**config.mk**
```make
export PLATFORM = ihp-sg13g2
export DESIGN_NAME = traffic_request_gen
export DESIGN_NICKNAME = d
export VERILOG_FILES = /design/src/rtl/traffic_pkg.sv /design/src/rtl/req_debounce.sv /design/src/rtl/traffic_request_gen.sv
export SDC_FILE = /design/constraint.sdc
export NUM_CORES = 1
export LEC_CHECK = 0
export ABC_AREA = 1
export BUFFER_PORTS_ARGS = -buffer_cell sg13g2_buf_1
export CAP_MARGIN = 40
export CORE_UTILIZATION = 55
export DETAILED_ROUTE_END_ITERATION = 16
export PLACE_DENSITY = 0.75
export REMOVE_ABC_BUFFERS = 1
export SLEW_MARGIN = 30
export SYNTH_ARGS = -nofsm -noshare
export SYNTH_HDL_FRONTEND = slang
export SYNTH_HIERARCHICAL = 1
export SYNTH_SLANG_ARGS = --single-unit
```
**constraint.sdc**
```tcl
create_clock -name clk -period 1.7 [get_ports clk]
set_input_delay 0.17 -clock clk [delete_from_list [all_inputs] [get_ports clk]]
set_output_delay 0.17 -clock clk [all_outputs]
set_load 0.005 [all_outputs]
```
**src/rtl/traffic_pkg.sv**
```systemverilog
// Shared types and helpers for the traffic controller request path.
// Controller state encoding, emergency FSM states and the day/night decode.
package traffic_pkg;

  localparam int unsigned HOURS_PER_DAY = 24;

  // Controller state as reported back on currentState.
  typedef enum logic [1:0] {
    NIGHT = 2'b00,
    DAY   = 2'b01,
    PED   = 2'b10,
    EMG   = 2'b11
  } traffic_state_t;

  // Emergency request tracking.
  typedef enum logic [1:0] {
    IDLE   = 2'b00,
    REQ    = 2'b01,
    SERVED = 2'b10
  } emg_state_t;

  // Day window is [dayStart, dayEnd).
  function automatic logic isDayHour(input logic [4:0]  hr,
                                     input int unsigned dayStart,
                                     input int unsigned dayEnd);
    int unsigned hrInt;
    hrInt = 32'(hr);
    return (hrInt >= dayStart) && (hrInt < dayEnd);
  endfunction

endpackage

```
**src/rtl/req_debounce.sv**
```systemverilog
// Two-flop synchronizer followed by an optional debounce counter.
// Build macro TRAFFIC_REQ_DEBOUNCE_EN: when defined, the output level only
// follows the synchronized input after DEBOUNCE_CYCLES consecutive differing
// samples; when undefined, the output is the synchronized input itself.
module req_debounce #(
  parameter int unsigned DEBOUNCE_CYCLES = 4
) (
  input  logic clk,
  input  logic rst_n,
  input  logic rawIn,
  output logic level
);

  if (DEBOUNCE_CYCLES < 1) begin : gBadDebounce
    $error("req_debounce: DEBOUNCE_CYCLES must be at least 1");
  end

  logic sync1;
  logic sync2;

  // Metastability guard on the asynchronous input.
  always_ff @(posedge clk or negedge rst_n) begin
    if (!rst_n) begin
      sync1 <= 1'b0;
      sync2 <= 1'b0;
    end else begin
      sync1 <= rawIn;
      sync2 <= sync1;
    end
  end

`ifdef TRAFFIC_REQ_DEBOUNCE_EN
  localparam int unsigned CntW = (DEBOUNCE_CYCLES > 1) ? $clog2(DEBOUNCE_CYCLES) : 1;
  // Counter runs 0..DEBOUNCE_CYCLES-1; the edge that would make it reach
  // DEBOUNCE_CYCLES instead commits the new level.
  localparam logic [CntW-1:0] CntLast = CntW'(DEBOUNCE_CYCLES - 1);

  logic [CntW-1:0] cnt;
  logic            stable;

  // Count consecutive samples that disagree with the accepted level.
  always_ff @(posedge clk or negedge rst_n) begin
    if (!rst_n) begin
      cnt    <= '0;
      stable <= 1'b0;
    end else if (sync2 == stable) begin
      cnt <= '0;
    end else if (cnt == CntLast) begin
      cnt    <= '0;
      stable <= sync2;
    end else begin
      cnt <= cnt + CntW'(1);
    end
  end

  assign level = stable;
`else
  assign level = sync2;
`endif

endmodule

```
**src/rtl/traffic_request_gen.sv**
```systemverilog
// Request generator for the traffic controller mode inputs.
// Debounces the pedestrian button into a pending request, tracks emergency
// requests until served, and keeps a time-of-day clock driving dayTime.
// Build macro TRAFFIC_REQ_DEBOUNCE_EN enables the pedestrian debounce counter.
module traffic_request_gen
  import traffic_pkg::*;
#(
  parameter int unsigned DEBOUNCE_CYCLES = 4,
  parameter int unsigned TICKS_PER_HOUR  = 3600,
  parameter int unsigned DAY_START       = 6,
  parameter int unsigned DAY_END         = 20,
  parameter int unsigned RESET_HOUR      = 0
) (
  input  logic       clk,
  input  logic       rst_n,
  input  logic       ped_btn,
  input  logic       emg_req,
  input  logic [1:0] currentState,
  output logic       pedSignal,
  output logic       emgSignal,
  output logic       dayTime,
  output logic [4:0] hour
);

  if (TICKS_PER_HOUR < 2) begin : gBadTicks
    $error("traffic_request_gen: TICKS_PER_HOUR must be at least 2");
  end
  if (!(DAY_START < DAY_END && DAY_END <= HOURS_PER_DAY)) begin : gBadDay
    $error("traffic_request_gen: need DAY_START < DAY_END <= 24");
  end
  if (RESET_HOUR >= HOURS_PER_DAY) begin : gBadResetHour
    $error("traffic_request_gen: RESET_HOUR must be 0..23");
  end

  localparam int unsigned     TickW     = $clog2(TICKS_PER_HOUR);
  localparam logic [TickW-1:0] TickLast = TickW'(TICKS_PER_HOUR - 1);
  localparam logic [4:0]      ResetHour = 5'(RESET_HOUR);
  localparam logic [4:0]      LastHour  = 5'(HOURS_PER_DAY - 1);

  traffic_state_t ctrlState;
  assign ctrlState = traffic_state_t'(currentState);

  // ---------------------------------------------------------------------------
  // Pedestrian request
  // ---------------------------------------------------------------------------
  logic pedLevel;
  logic pedLevelPrev;
  logic pedRise;
  logic pedPending;

  req_debounce #(
    .DEBOUNCE_CYCLES(DEBOUNCE_CYCLES)
  ) uPedDebounce (
    .clk  (clk),
    .rst_n(rst_n),
    .rawIn(ped_btn),
    .level(pedLevel)
  );

  assign pedRise = pedLevel & ~pedLevelPrev;

  // Latch a press until the controller is seen in PED; presses during PED are dropped.
  always_ff @(posedge clk or negedge rst_n) begin
    if (!rst_n) begin
      pedLevelPrev <= 1'b0;
      pedPending   <= 1'b0;
    end else begin
      pedLevelPrev <= pedLevel;
      if (ctrlState == PED) begin
        pedPending <= 1'b0;
      end else if (pedRise) begin
        pedPending <= 1'b1;
      end
    end
  end

  assign pedSignal = pedPending;

  // ---------------------------------------------------------------------------
  // Emergency request (never debounced)
  // ---------------------------------------------------------------------------
  logic       emgSync1;
  logic       emgSync2;
  emg_state_t emgState;

  // Synchronize the raw emergency level.
  always_ff @(posedge clk or negedge rst_n) begin
    if (!rst_n) begin
      emgSync1 <= 1'b0;
      emgSync2 <= 1'b0;
    end else begin
      emgSync1 <= emg_req;
      emgSync2 <= emgSync1;
    end
  end

  // Emergency FSM; emgSignal is registered alongside the state it reflects.
  always_ff @(posedge clk or negedge rst_n) begin
    if (!rst_n) begin
      emgState  <= IDLE;
      emgSignal <= 1'b0;
    end else begin
      unique case (emgState)
        IDLE: begin
          if (emgSync2) begin
            emgState  <= REQ;
            emgSignal <= 1'b1;
          end
        end
        REQ: begin
          // A dropped request wins over service arriving on the same edge.
          if (!emgSync2) begin
            emgState  <= IDLE;
            emgSignal <= 1'b0;
          end else if (ctrlState == EMG) begin
            emgState <= SERVED;
          end
        end
        SERVED: begin
          if (!emgSync2) begin
            emgState  <= IDLE;
            emgSignal <= 1'b0;
          end
        end
        default: begin
          emgState  <= IDLE;
          emgSignal <= 1'b0;
        end
      endcase
    end
  end

  // ---------------------------------------------------------------------------
  // Time of day
  // ---------------------------------------------------------------------------
  logic [TickW-1:0] tick;
  logic [TickW-1:0] tickNext;
  logic [4:0]       hourNext;

  // Next tick/hour, wrapping tick at TICKS_PER_HOUR and hour at 24.
  always_comb begin
    tickNext = tick + TickW'(1);
    hourNext = hour;
    if (tick == TickLast) begin
      tickNext = '0;
      hourNext = (hour == LastHour) ? 5'd0 : hour + 5'd1;
    end
  end

  // dayTime decodes the next hour so it switches on the same edge as hour.
  always_ff @(posedge clk or negedge rst_n) begin
    if (!rst_n) begin
      tick    <= '0;
      hour    <= ResetHour;
      dayTime <= isDayHour(ResetHour, DAY_START, DAY_END);
    end else begin
      tick    <= tickNext;
      hour    <= hourNext;
      dayTime <= isDayHour(hourNext, DAY_START, DAY_END);
    end
  end

endmodule

```
**ihp-sg13g2_excerpts/config.mk**
```make
# From ihp-sg13g2/config.mk (excerpt)
# A value set with ?= is a default, which the design's own settings replace.
export DONT_USE_CELLS += \
sg13g2_lgcp_1 \
sg13g2_sighold \
sg13g2_slgcp_1 \
sg13g2_dfrbp_2
export IO_PLACER_V ?= Metal2
export IO_PLACER_H ?= Metal3
export MIN_ROUTING_LAYER    ?= Metal2
export MAX_ROUTING_LAYER    ?= Metal5
```
**ihp-sg13g2_excerpts/tech.lef**
```lef
# From ihp-sg13g2/lef/sg13g2_tech.lef (excerpt)
LAYER Metal2
  TYPE ROUTING ;
  DIRECTION VERTICAL ;
  PITCH 0.48 ;
  WIDTH 0.20 ;
END Metal2
LAYER Metal3
  TYPE ROUTING ;
  DIRECTION HORIZONTAL ;
  PITCH 0.42 ;
  WIDTH 0.20 ;
END Metal3
LAYER Metal4
  TYPE ROUTING ;
  DIRECTION VERTICAL ;
  PITCH 0.48 ;
  WIDTH 0.20 ;
END Metal4
LAYER Metal5
  TYPE ROUTING ;
  DIRECTION HORIZONTAL ;
  PITCH 0.42 ;
  WIDTH 0.20 ;
END Metal5
# From ihp-sg13g2/lef/sg13g2_stdcell.lef (excerpt)
SITE CoreSite
  CLASS CORE ;
  SIZE 0.48 BY 3.78 ;
END CoreSite
```
**ihp-sg13g2_excerpts/setRC.tcl**
```tcl
# From ihp-sg13g2/setRC.tcl (excerpt)
# kohm/um and pF/um, for estimates until the routed wires are extracted.
set_layer_rc -layer Metal2 -resistance 2.53519E-03 -capacitance 1.69121E-04
set_layer_rc -layer Metal3 -resistance 1.54329E-03 -capacitance 1.82832E-04
set_layer_rc -layer Metal4 -resistance 6.31424E-04 -capacitance 1.66454E-04
set_layer_rc -layer Metal5 -resistance 6.84051E-04 -capacitance 8.57431E-05
set_wire_rc -signal -resistance 2.07259E-03 -capacitance 1.73072E-04
set_wire_rc -clock -resistance 2.48603E-03 -capacitance 1.44812E-04
```
**ihp-sg13g2_excerpts/cells.lib**
```liberty
/* An excerpt, not the whole library; the values are those that the flow read. It holds, for a
   selection of cell families, the type with the most total area after synthesis of run 1. Some
   cells of the worst setup path after layout of run 1 are included. Delay tables are given for some
   arcs of that path, cut to the rows and columns near its slews and loads. Further tables are
   examples, with their first few index points only. Other cells, attributes and tables are omitted.
   */
/* ihp-sg13g2/lib/sg13g2_stdcell_typ_1p20V_25C.lib */
library (sg13g2_stdcell_typ_1p20V_25C) {
  delay_model : table_lookup;
  capacitive_load_unit (1,pf);
  leakage_power_unit : "1pW";
  time_unit : "1ns";
  voltage_unit : "1V";
  input_threshold_pct_fall : 50;
  input_threshold_pct_rise : 50;
  nom_temperature : 25;
  nom_voltage : 1.2;
  output_threshold_pct_fall : 50;
  output_threshold_pct_rise : 50;
  slew_lower_threshold_pct_fall : 20;
  slew_lower_threshold_pct_rise : 20;
  slew_upper_threshold_pct_fall : 80;
  slew_upper_threshold_pct_rise : 80;
  operating_conditions (sg13g2_stdcell_typ_1p20V_25C) {
    process : 1;
    temperature : 25;
    voltage : 1.2;
  }
  power_lut_template (POWER_7x7ds1) {
    variable_1 : input_transition_time;
    variable_2 : total_output_net_capacitance;
  }
  lu_table_template (TIMING_DELAY_7x7ds1) {
    variable_1 : input_net_transition;
    variable_2 : total_output_net_capacitance;
  }
  power_lut_template (passive_POWER_7x1ds1) {
    variable_1 : input_transition_time;
  }
  cell (sg13g2_dfrbpq_1) {
    area : 48.9888;
    cell_leakage_power : 510.516;
    pin (Q) {
      direction : "output";
      function : "IQ";
      timing () {
        related_pin : "CLK";
        timing_sense : non_unate;
        timing_type : rising_edge;
        cell_rise (TIMING_DELAY_7x7ds1) {
          index_1 ("0.0186, 0.0966");
          index_2 ("0.001, 0.0234");
          values ( \
            "0.156312, 0.221556", \
            "0.193883, 0.259702" \
          );
        }
      }
    }
    pin (CLK) {
      direction : "input";
      capacitance : 0.00276968;
      internal_power () {
        rise_power (passive_POWER_7x1ds1) {
          index_1 ("0.0186, 0.0966, 0.174");
          values ( \
            "0.0110468, 0.0106605, 0.0106869" \
          );
        }
      }
    }
    pin (D) {
      direction : "input";
      capacitance : 0.00141962;
    }
    pin (RESET_B) {
      direction : "input";
      capacitance : 0.00508666;
    }
    ff (IQ,IQN) {
      clear : "RESET_B'";
      clocked_on : "CLK";
      next_state : "D";
    }
  }
  cell (sg13g2_inv_1) {
    area : 5.4432;
    cell_leakage_power : 63.0032;
    pin (Y) {
      direction : "output";
      function : "!(A)";
    }
    pin (A) {
      direction : "input";
      capacitance : 0.00286745;
    }
  }
  cell (sg13g2_nand2_1) {
    area : 7.2576;
    cell_leakage_power : 81.2456;
    pin (Y) {
      direction : "output";
      function : "!(A*B)";
    }
    pin (A) {
      direction : "input";
      capacitance : 0.00288593;
    }
    pin (B) {
      direction : "input";
      capacitance : 0.00297812;
    }
  }
  cell (sg13g2_nand2_2) {
    area : 10.8864;
    pin (Y) {
      direction : "output";
      function : "!(A*B)";
      timing () {
        related_pin : "B";
        timing_sense : negative_unate;
        timing_type : combinational;
        cell_fall (TIMING_DELAY_7x7ds1) {
          index_1 ("0.0186, 0.0966, 0.174");
          index_2 ("0.001, 0.0468");
          values ( \
            "0.0335398, 0.133185", \
            "0.0573555, 0.170153", \
            "0.0707263, 0.201703" \
          );
        }
      }
    }
    pin (A) {
      direction : "input";
      capacitance : 0.00559162;
    }
    pin (B) {
      direction : "input";
      capacitance : 0.00571313;
    }
  }
  cell (sg13g2_nand3_1) {
    area : 9.072;
    pin (Y) {
      direction : "output";
      function : "!(A*B*C)";
      timing () {
        related_pin : "A";
        timing_sense : negative_unate;
        timing_type : combinational;
        cell_fall (TIMING_DELAY_7x7ds1) {
          index_1 ("0.0186, 0.0966, 0.174");
          index_2 ("0.001, 0.0234");
          values ( \
            "0.0439296, 0.180243", \
            "0.0694206, 0.217081", \
            "0.0856332, 0.252329" \
          );
        }
      }
    }
    pin (A) {
      direction : "input";
      capacitance : 0.00287977;
    }
    pin (B) {
      direction : "input";
      capacitance : 0.00300949;
    }
    pin (C) {
      direction : "input";
      capacitance : 0.00297917;
    }
  }
  cell (sg13g2_nor2_1) {
    area : 7.2576;
    cell_leakage_power : 82.9235;
    pin (Y) {
      direction : "output";
      function : "!(A+B)";
      internal_power () {
        related_pin : "B";
        rise_power (POWER_7x7ds1) {
          index_1 ("0.0186, 0.0966, 0.174");
          index_2 ("0.001, 0.0234");
          values ( \
            "0.00214703, 0.00254861", \
            "0.00206685, 0.00230515", \
            "0.00221496, 0.00228389" \
          );
        }
      }
    }
    pin (A) {
      direction : "input";
      capacitance : 0.00304068;
    }
    pin (B) {
      direction : "input";
      capacitance : 0.00291906;
    }
  }
  cell (sg13g2_nor2_2) {
    area : 10.8864;
    pin (Y) {
      direction : "output";
      function : "!(A+B)";
      timing () {
        related_pin : "B";
        timing_sense : negative_unate;
        timing_type : combinational;
        cell_rise (TIMING_DELAY_7x7ds1) {
          index_1 ("0.0186, 0.0966");
          index_2 ("0.001, 0.0234");
          values ( \
            "0.0310609, 0.0993172", \
            "0.0515849, 0.133242" \
          );
        }
      }
    }
    pin (A) {
      direction : "input";
      capacitance : 0.00580332;
    }
    pin (B) {
      direction : "input";
      capacitance : 0.00560432;
    }
  }
  cell (sg13g2_xnor2_1) {
    area : 14.5152;
    cell_leakage_power : 194.767;
    pin (Y) {
      direction : "output";
      function : "!(A^B)";
    }
    pin (A) {
      direction : "input";
      capacitance : 0.00562179;
    }
    pin (B) {
      direction : "input";
      capacitance : 0.00508831;
    }
  }
}
```
# The excerpt's cells in the synthesized netlist of run 1
[synth_cell_usage]
columns = ["lib_cell", "count", "total_area_um2"]
rows = [
  ["dfrbpq_1", 27, 1322.7],
  ["nor2_1", 21, 152.4],
  ["nand2_1", 17, 123.4],
  ["inv_1", 22, 119.8],
  ["nand3_1", 11, 99.8],
  ["xnor2_1", 4, 58.1],
  ["nand2_2", 4, 43.5],
  ["nor2_2", 3, 32.7],
  ["other types (10)", 24, 237.6],
  ["all cells", 133, 2189.9],
]

# Cell delays on the worst setup path of the routed design of run 1
# Extracted parasitics: loads include the wires, and delays are computed at the effective capacitance, not at the whole load.
[layout_path_start]
path_type = "reg-to-reg"
launch_clock_arrival_ns = 0.1959
[layout_arcs]
columns = ["lib_cell", "arc", "edge_in_out", "wire_delay_in_ns", "in_slew_ns", "fanout", "output_load_pF", "cell_delay_ns", "out_arrival_ns"]
rows = [
  ["dfrbpq_1", "CLK to Q", "rise to rise", 0.0000, 0.0661, 3, 0.0193, 0.2327, 0.4286],
  ["nand2_2", "B to Y", "rise to fall", 0.0002, 0.0860, 3, 0.0186, 0.0966, 0.5255],
  ["nor2_2", "B to Y", "fall to rise", 0.0002, 0.0713, 2, 0.0106, 0.0782, 0.6038],
  ["nand2_2", "A to Y", "rise to fall", 0.0001, 0.0673, 2, 0.0095, 0.0618, 0.6657],
  ["nor2_2", "B to Y", "fall to rise", 0.0000, 0.0469, 3, 0.0194, 0.0985, 0.7642],
  ["nand2_2", "A to Y", "rise to fall", 0.0001, 0.0979, 2, 0.0130, 0.0807, 0.8450],
  ["nor2_2", "B to Y", "fall to rise", 0.0001, 0.0610, 3, 0.0149, 0.0891, 0.9342],
  ["nand3_1", "A to Y", "rise to fall", 0.0001, 0.0821, 5, 0.0175, 0.1718, 1.1062],
  ["nor2b_1", "A to Y", "fall to rise", 0.0002, 0.1672, 2, 0.0084, 0.1242, 1.2306],
  ["nor2_1", "B to Y", "rise to fall", 0.0000, 0.1068, 1, 0.0035, 0.0534, 1.2840],
  ["nor3_1", "C to Y", "fall to rise", 0.0000, 0.0344, 1, 0.0042, 0.0891, 1.3731],
]
[layout_path_end]
arrival_time_ns = 1.3732
required_ns = 1.7748
slack_ns = 0.4016

==> reports/metrics.yaml, run 1 <==
sta:
  setup_tns_ns: 0
  holdWs_ns: 0.0402
  slew_headroom: 0.889
  slew_violations: 0
  tightest_slew_ns: 0.280
  rsz0062_at_grt: "no"
  finalCritPeriodShare: 0.764
  finalSetupViolCount: 0
  timing.fmax_mhz: 770
  finalHoldViolCount: 0
  drv_fanout: 0
  final.min_clock_period_ns: 1.30
  finClkSkew_ns: 0.00772
global_route:
  grt_pass1_vias: 899
  track_usage: 0.0504
  grt-ovfl-total: 0
  grt_first_pass_wirelength_um: 5240
  antenna_found_initial: 0
  grt_max_degree: 9
clock_network:
  cts_made_buffers: 5
  clk_pin_slew_ns: 0.08
  cts_resized: 0
  clkLatencyLatePin_ns: 0.20
  cts_tree: "done"
  clockRootBuffer: "buf_2"
  clock_path_buffers: 2
  cts_setup_buffers: 0
  cts_sinks: 27
  htree_levels: 2
  cts_hold_buf: 0
critical_path:
  worst-path-buf-inv: 0
  rrSetupSlack_ns: 0.40
  r2r-end: "tick[10]"
  worstPathRequired_ns: 1.77
  path_class: "flop to flop"
  r2r_cells: 10
  cp-end-kind: "flop"
  cpLargestDelayFamily: "simple AND/OR/NAND/NOR gates"
  slowest_stage: "dfrbpq_1"
  reg2reg_from: "tick[0]"
  crit_path_max_fanout: 5
  start_kind: "flop"
  critPathArrivalTime_ns: 1.37
  path_cells: "nand2_2, nor2_2, nand2_2, nor2_2, nand2_2, nor2_2, nand3_1, nor2b_1, nor2_1, nor3_1"
  max_stage_delay_ns: 0.23
logic_synthesis:
  ys_ff_latch: 27
  synthesis.area_um2: 2190
  synth_cell_types: 18
  yosys_warnings: 4
  ys_seq_area_frac: 0.604
  syn_inst: 133
  avgSynthCellArea_um2: 16.5
power:
  ir_drop_mv: 2.68
  p_per_area_nw_per_um2: 449
  p_leak_uw: 0.0973
floorplanning:
  fp-row-count: 16
  core_um2: 3770
  ios: 14
  dieArea_um2: 9620
  die_h_um: 98.1
  tap_cells: 0
  start_util: 0.580
  die_w_um: 98.1
placed_design:
  portBuffers: 13
  dpl.hpwl_um: 2450
  gp_congestion: 0.454
routing:
  first_iter_violations: 47
  firstDrtPassIters: 4
  viasPerCell: 5.64
  drc: 0
  wl_um: 3070
  ant_nets: 0
  wl_per_cell_um: 19.6
  vias: 885
min_path:
  hold_end: "uPedDebounce/sync1"
  hold_path_class: "primary input to flop"
  whs_path_depth: 1
  hp-start: "ped_btn"
final_layout:
  fin_nets: 164
  nFillCells: 196
  drive_above_1_share: 0.0828
  diodes: 0
  finish.utilization: 0.628
  area_growth_pct: 8.28
outcome:
  status: "finished, final reports clean"
run:
  max-cap-violations: 0
==> where the power goes <==
| part | internal [uW] | switching, uW |
|---|---|---|
| logic | 9.41 | 16.1 |
| registers | 853 | 4.34 |
| clock network | 61.0 | 121 |
| total | 923 | 141 |
==> cells in the mapped netlist (all sizes together) <==
| library cell | n | area share |
|---|---|---|
| nand2 | 21 | 0.076 |
| xnor2 | 4 | 0.027 |
| a22oi | 2 | 0.0099 |
| dfrbpq | 27 | 0.60 |
| nand4 | 2 | 0.0099 |
| nor2b | 5 | 0.021 |
| a21oi | 2 | 0.0083 |
| nor2 | 24 | 0.085 |
| inv | 22 | 0.055 |
| nand3 | 11 | 0.046 |
| nor3 | 6 | 0.028 |
| xor2 | 1 | 0.0066 |
| and2 | 2 | 0.0083 |
| nand2b | 2 | 0.0083 |
| o21ai | 2 | 0.0083 |
==> flip-flops by register name (all words and copies together) (netlist names) <==
register and cells:
pedSignal 1, pedLevelPrev 1, emgSync1 1, uPedDebounce/sync1 1, uPedDebounce/level 1, tick 12
emgSignal 1, dayTime 1, emgSync2 1, hour 5, emgState 2
==> layout make-up <==
type | instances | area (um2) | share of cell area
clock buffer | 5 | 45.4 | 0.0191
clock inverter | 1 | 5.44 | 0.00230
inverter | 22 | 120 | 0.0505
multi-input combinational | 84 | 748 | 0.315
sequential | 27 | 1320 | 0.558
timing repair buffer | 18 | 131 | 0.0551
==> metal layers <==
metal / GRT usage / routed length [um]
Metal2: 0.143 / 1820
Metal3: 0.0689 / 1200
Metal4: 0 / 56
Metal5: 0 / 0
==> cells in the final DEF, fill, tap and decap left out <==
cell type,synthesis,routed
dfrbpq_1,27,27
inv_1,22,23
nor2_1,21,21
buf_1,0,18
nand2_1,17,17
nand3_1,11,11
nor2b_1,5,5
nor3_1,5,5
buf_2,0,5
nand2_2,4,4
xnor2_1,4,4
nor2_2,3,3
a21oi_1,2,2
nand4_1,2,2
o21ai_1,2,2
nand2b_1,2,2
and2_1,2,2
a22oi_1,2,2
nor3_2,1,1
xor2_1,1,1
==> stage by stage <==
stage / instances / total power [uW] / cell area, um2 / worst slack, ns
CTS: 157 / 1070 / 2370 / 0.414
finish: 157 / 1060 / 2370 / 0.402
detailed placement: 151 / 900 / 2320 / 0.436
floorplan: 133 / 881 / 2190 / 0.609
global placement: 151 / 898 / 2320 / 0.507
global route: 157 / 1090 / 2370 / 0.224
==> cells by family after synthesis <==
group | count (synthesis) | synth area share
xor gates and xnor gates | 5 | 0.0331
DFF | 27 | 0.604
AOI/OAI and AO/OA | 6 | 0.0265
and+or+nand+nor | 73 | 0.282
buffers and inverters | 22 | 0.0547
==> worst max path at each step <==
| stage | startpoint | end | slack, ns | cells past startpoint |
|---|---|---|---|---|
| 6_report | tick[0] | tick[10] | 0.40 | 10 |
| 4_1_cts | tick[0] | tick[10] | 0.41 | 10 |
| 3_5_place_dp | tick[0] | tick[10] | 0.44 | 10 |
| 5_1_grt | tick[9] | dayTime | 0.22 | 10 |
| 3_3_place_gp | tick[0] | tick[10] | 0.51 | 10 |
| 2_1_floorplan | tick[0] | tick[10] | 0.61 | 10 |
(Power assumes the default switching activity.)
==> run 2: changes to the inputs <==
Settings changed: ABC_AREA 1 to 0, CORE_UTILIZATION 55 to 50, PLACE_DENSITY 0.75 to 0.72.
Clock period 1.7 ns to 1.1 ns, I/O delays scaled along.
==> run 2 against run 1 <==
  * Sequential cell count is the same
  * Final cell count shrank 15%
  * Register-to-register slack lost 0.33 ns
  * Global-route usage shrank 0.65 points
  * Non-clock buffer count grew 10
  * Combinational power grew 57%
  * First-iteration DRC count shrank 40%
  * Sequential share of layout area grew 0.47 points
  * Sequential power grew 54%
  * Hold slack gained 0.034 ns
  * Count of clock-buffer cells in the layout is the same
  * Via count shrank 9.8%
==> reports/metrics.yaml, run 2 <==
sta:
  drv_fanout: 0  # unchanged
  setup_tns_ns: 0  # unchanged
  finClkSkew_ns: 0.00725  # -0.000472 ns
  timing.fmax_mhz: 973  # +26%
  finalHoldViolCount: 0  # unchanged
  finalCritPeriodShare: 0.934  # +0.170
  slew_violations: 0  # unchanged
  rsz0062_at_grt: "yes"
  slew_headroom: 0.912  # +0.0237
  tightest_slew_ns: 0.220  # -0.0594 ns
  finalSetupViolCount: 0  # unchanged
  setup_ws_ns: 0.0727  # -0.329 ns
  final.min_clock_period_ns: 1.03  # -0.271 ns
logic_synthesis:
  synthesis.area_um2: 2080  # -5.1%
  syn_inst: 101  # -24%
  ys_seq_area_frac: 0.636  # +0.0321
  synth-compound-area-share: 0.0393  # +0.0128
  ys.flop_type: "dfrbpq_1"
  avgSynthCellArea_um2: 20.6  # +25%
  netlist.area_leader.share: 0.636  # +0.0321
  synth_most_common_cell: "dfrbpq_1"
  synthXorXnorAreaFrac: 0.0838  # +0.0506
  synth_comb_area_leader: "simple AND/OR/NAND/NOR gates"
  yosysTopAreaCell: "dfrbpq_1"
  synth-simple-area-share: 0.188  # -0.0932
  synth.area.mux_share: 0.0175  # +0.0175
  synthTopCellsByArea: "dfrbpq_1 (64%), xnor2_1 (7.0%), nand4_1 (4.2%), nor2_1 (2.8%), nand3_1 (2.6%)"
  yosys_warnings: 4  # unchanged
  ys_ff_latch: 27  # unchanged
  synth_cell_types: 19  # +1
  synth_common_cells: "dfrbpq_1 (27), xnor2_1 (10), inv_1 (9), nand4_1 (8), nor2_1 (8)"
final_layout:
  largest_reg_flops: 12  # unchanged
  area_growth_pct: 13.1
  layout_common_cells: "dfrbpq_1 (27), buf_1 (24), inv_1 (10), xnor2_1 (10)"
  final_common_cell: "dfrbpq_1"
  fin_nets: 141  # -14%
  diodes: 0  # unchanged
  finish.utilization: 0.609  # -0.0193
  instances_no_fill: 134  # -15%
  drive_above_1_share: 0.0746  # -0.00818
  regMostFlops: "tick"
  top_regs: "tick (12), hour (5), emgState (2)"
critical_path:
  r2r_cells: 4  # -6
  worstPathRequired_ns: 1.20  # -0.57 ns
  critPathArrivalTime_ns: 1.13  # -0.24 ns
  r2r-end: "hour[3]"
  rrSetupSlack_ns: 0.07  # -0.33 ns
  reg2reg_from: "tick[2]"
  crit_path_max_fanout: 4  # -1
  start_kind: "flop"
  cp-end-kind: "flop"
  path_class: "flop to flop"
run:
  max-cap-violations: 0  # unchanged
clock_network:
  htree_levels: 2  # unchanged
  cts_tree: "done"
  cts_made_buffers: 5  # unchanged
  clockRootBuffer: "buf_2"
  cts_sinks: 27  # unchanged
  clkLatencyLatePin_ns: 0.21  # about the same
  clk_pin_slew_ns: 0.08  # about the same
  clock_path_buffers: 2  # unchanged
floorplanning:
  ios: 14  # unchanged
  dieArea_um2: 9900  # +2.8%
  die_h_um: 99.5  # +1.4%
  core_um2: 3860  # +2.3%
  start_util: 0.539  # -0.0418
  tap_cells: 0  # unchanged
  die_w_um: 99.5  # +1.4%
  fp-row-count: 16  # unchanged
power:
  netSwitchingPower_uw: 221  # +56%
  swShare: 0.134  # +0.00130
  intPower_uw: 1430  # +55%
  combPwrFrac: 0.024  # about the same
  ir_drop_mv: 3.71  # +38%
  p_leak_uw: 0.104  # +6.7%
  p_total_uw: 1650  # +55%
  power_frac_clock: 0.172  # about the same
  p_per_area_nw_per_um2: 701  # +56%
  seqPwrFrac: 0.803  # -0.002
routing:
  ant_nets: 0  # unchanged
  drc: 0  # unchanged
  wl_per_cell_um: 19.9  # +1.6%
  firstDrtPassIters: 4  # unchanged
  vias: 798  # -9.8%
  wl_um: 2660  # -13%
  viasPerCell: 5.96  # +5.6%
  first_iter_violations: 28  # -40%
min_path:
  hp-start: "currentState[1]"
  whs_path_depth: 2  # +1
  hold_end: "pedSignal"
  hold_path_class: "primary input to flop"
global_route:
  antenna_found_initial: 0  # unchanged
  grt_pass1_vias: 821  # -8.7%
  grt_max_degree: 9  # unchanged
  grt_first_pass_wirelength_um: 4610  # -12%
  grt-ovfl-total: 0  # unchanged
  track_usage: 0.0439  # -0.00652
placed_design:
  gp_congestion: 0.450  # -0.97%
  dpl.hpwl_um: 2040  # -16%
  portBuffers: 13  # unchanged
  dp_slack_ns: 0.0500  # -0.386 ns
  dp.cells: 125  # -17%
outcome:
  status: "finished, final reports clean"
[run 2: cell count changes after synthesis, sizes merged, moves of 2 or more]
| cell | change |
|---|---|
| a21oi | +2 |
| a22oi | -2 |
| and3 | +2 |
| and4 | +2 |
| inv | -13 |
| mux2 | +2 |
| nand2 | -15 |
| nand2b | -2 |
| nand3 | -5 |
| nand4 | +6 |
| nor2 | -16 |
| nor2b | -4 |
| o21ai | +3 |
| xnor2 | +6 |
[run 2: layer usage]
metal,global-route usage,wire [um]
Metal5,0,0
Metal3,0.0675,1190
Metal4,0,16
Metal2,0.114,1460
[run 2: timing repair]
action / CTS / global route
endpoints found under the hold margin: 2 / 0
setup buffers: 0 / 1
endpoints found under the setup margin: 0 / 5
gates resized for setup: 0 / 2
hold buffers: 2 / 0
[run 2: layout make-up]
cell class              count  area (um2)
repair buffers             28         230
flip-flops and latches     27        1320
clock buffers               5        45.4
clock inverters             1        5.44
inverters                   9        49.0
multi-input cells          64         699
fillers                   202        1510
[run 2: critical path, stage by stage (launching register included)]
cell and delay (ns):
dfrbpq_1 0.21, and4_1 0.18, nand4_1 0.21, nor3_2 0.14
mux2_1 0.19
[run 2: power groups by stage]
stage | Combinational (uW) | Clock, uW | Sequential [uW]
floorplan | 11.0 | 0 | 1350
global placement | 36.6 | 0 | 1350
detailed placement | 37.5 | 0 | 1350
CTS | 42.0 | 295 | 1320
global route | 46.1 | 325 | 1320
finish | 40.3 | 284 | 1320
[run 2: cell families after synthesis]
kind of cell	count (synthesis)
DFF	27
xor gates and xnor gates	12
and+or+nand+nor	41
buffers and inverters	10
muxes	2
AOI/OAI and AO/OA	9
[run 2: worst max path at each step]
stage          startpoint  endpoint  slack (ns)
6_report          tick[2]   hour[3]        0.07
5_1_grt           tick[6]  tick[10]       -0.02
4_1_cts           tick[3]  tick[10]        0.02
3_5_place_dp      tick[3]  tick[10]        0.05
3_3_place_gp      tick[3]  tick[10]        0.06
2_1_floorplan     tick[0]   hour[3]        0.04
[run 2: per-stage QoR]
step                      cell area, um2  hold slack [ns]
final                               2350           0.0742
after global routing                2350           0.0589
after CTS                           2320           0.0671
after detailed placement            2240            0.186
after global placement              2240            0.184
after floorplan                     2060            0.142
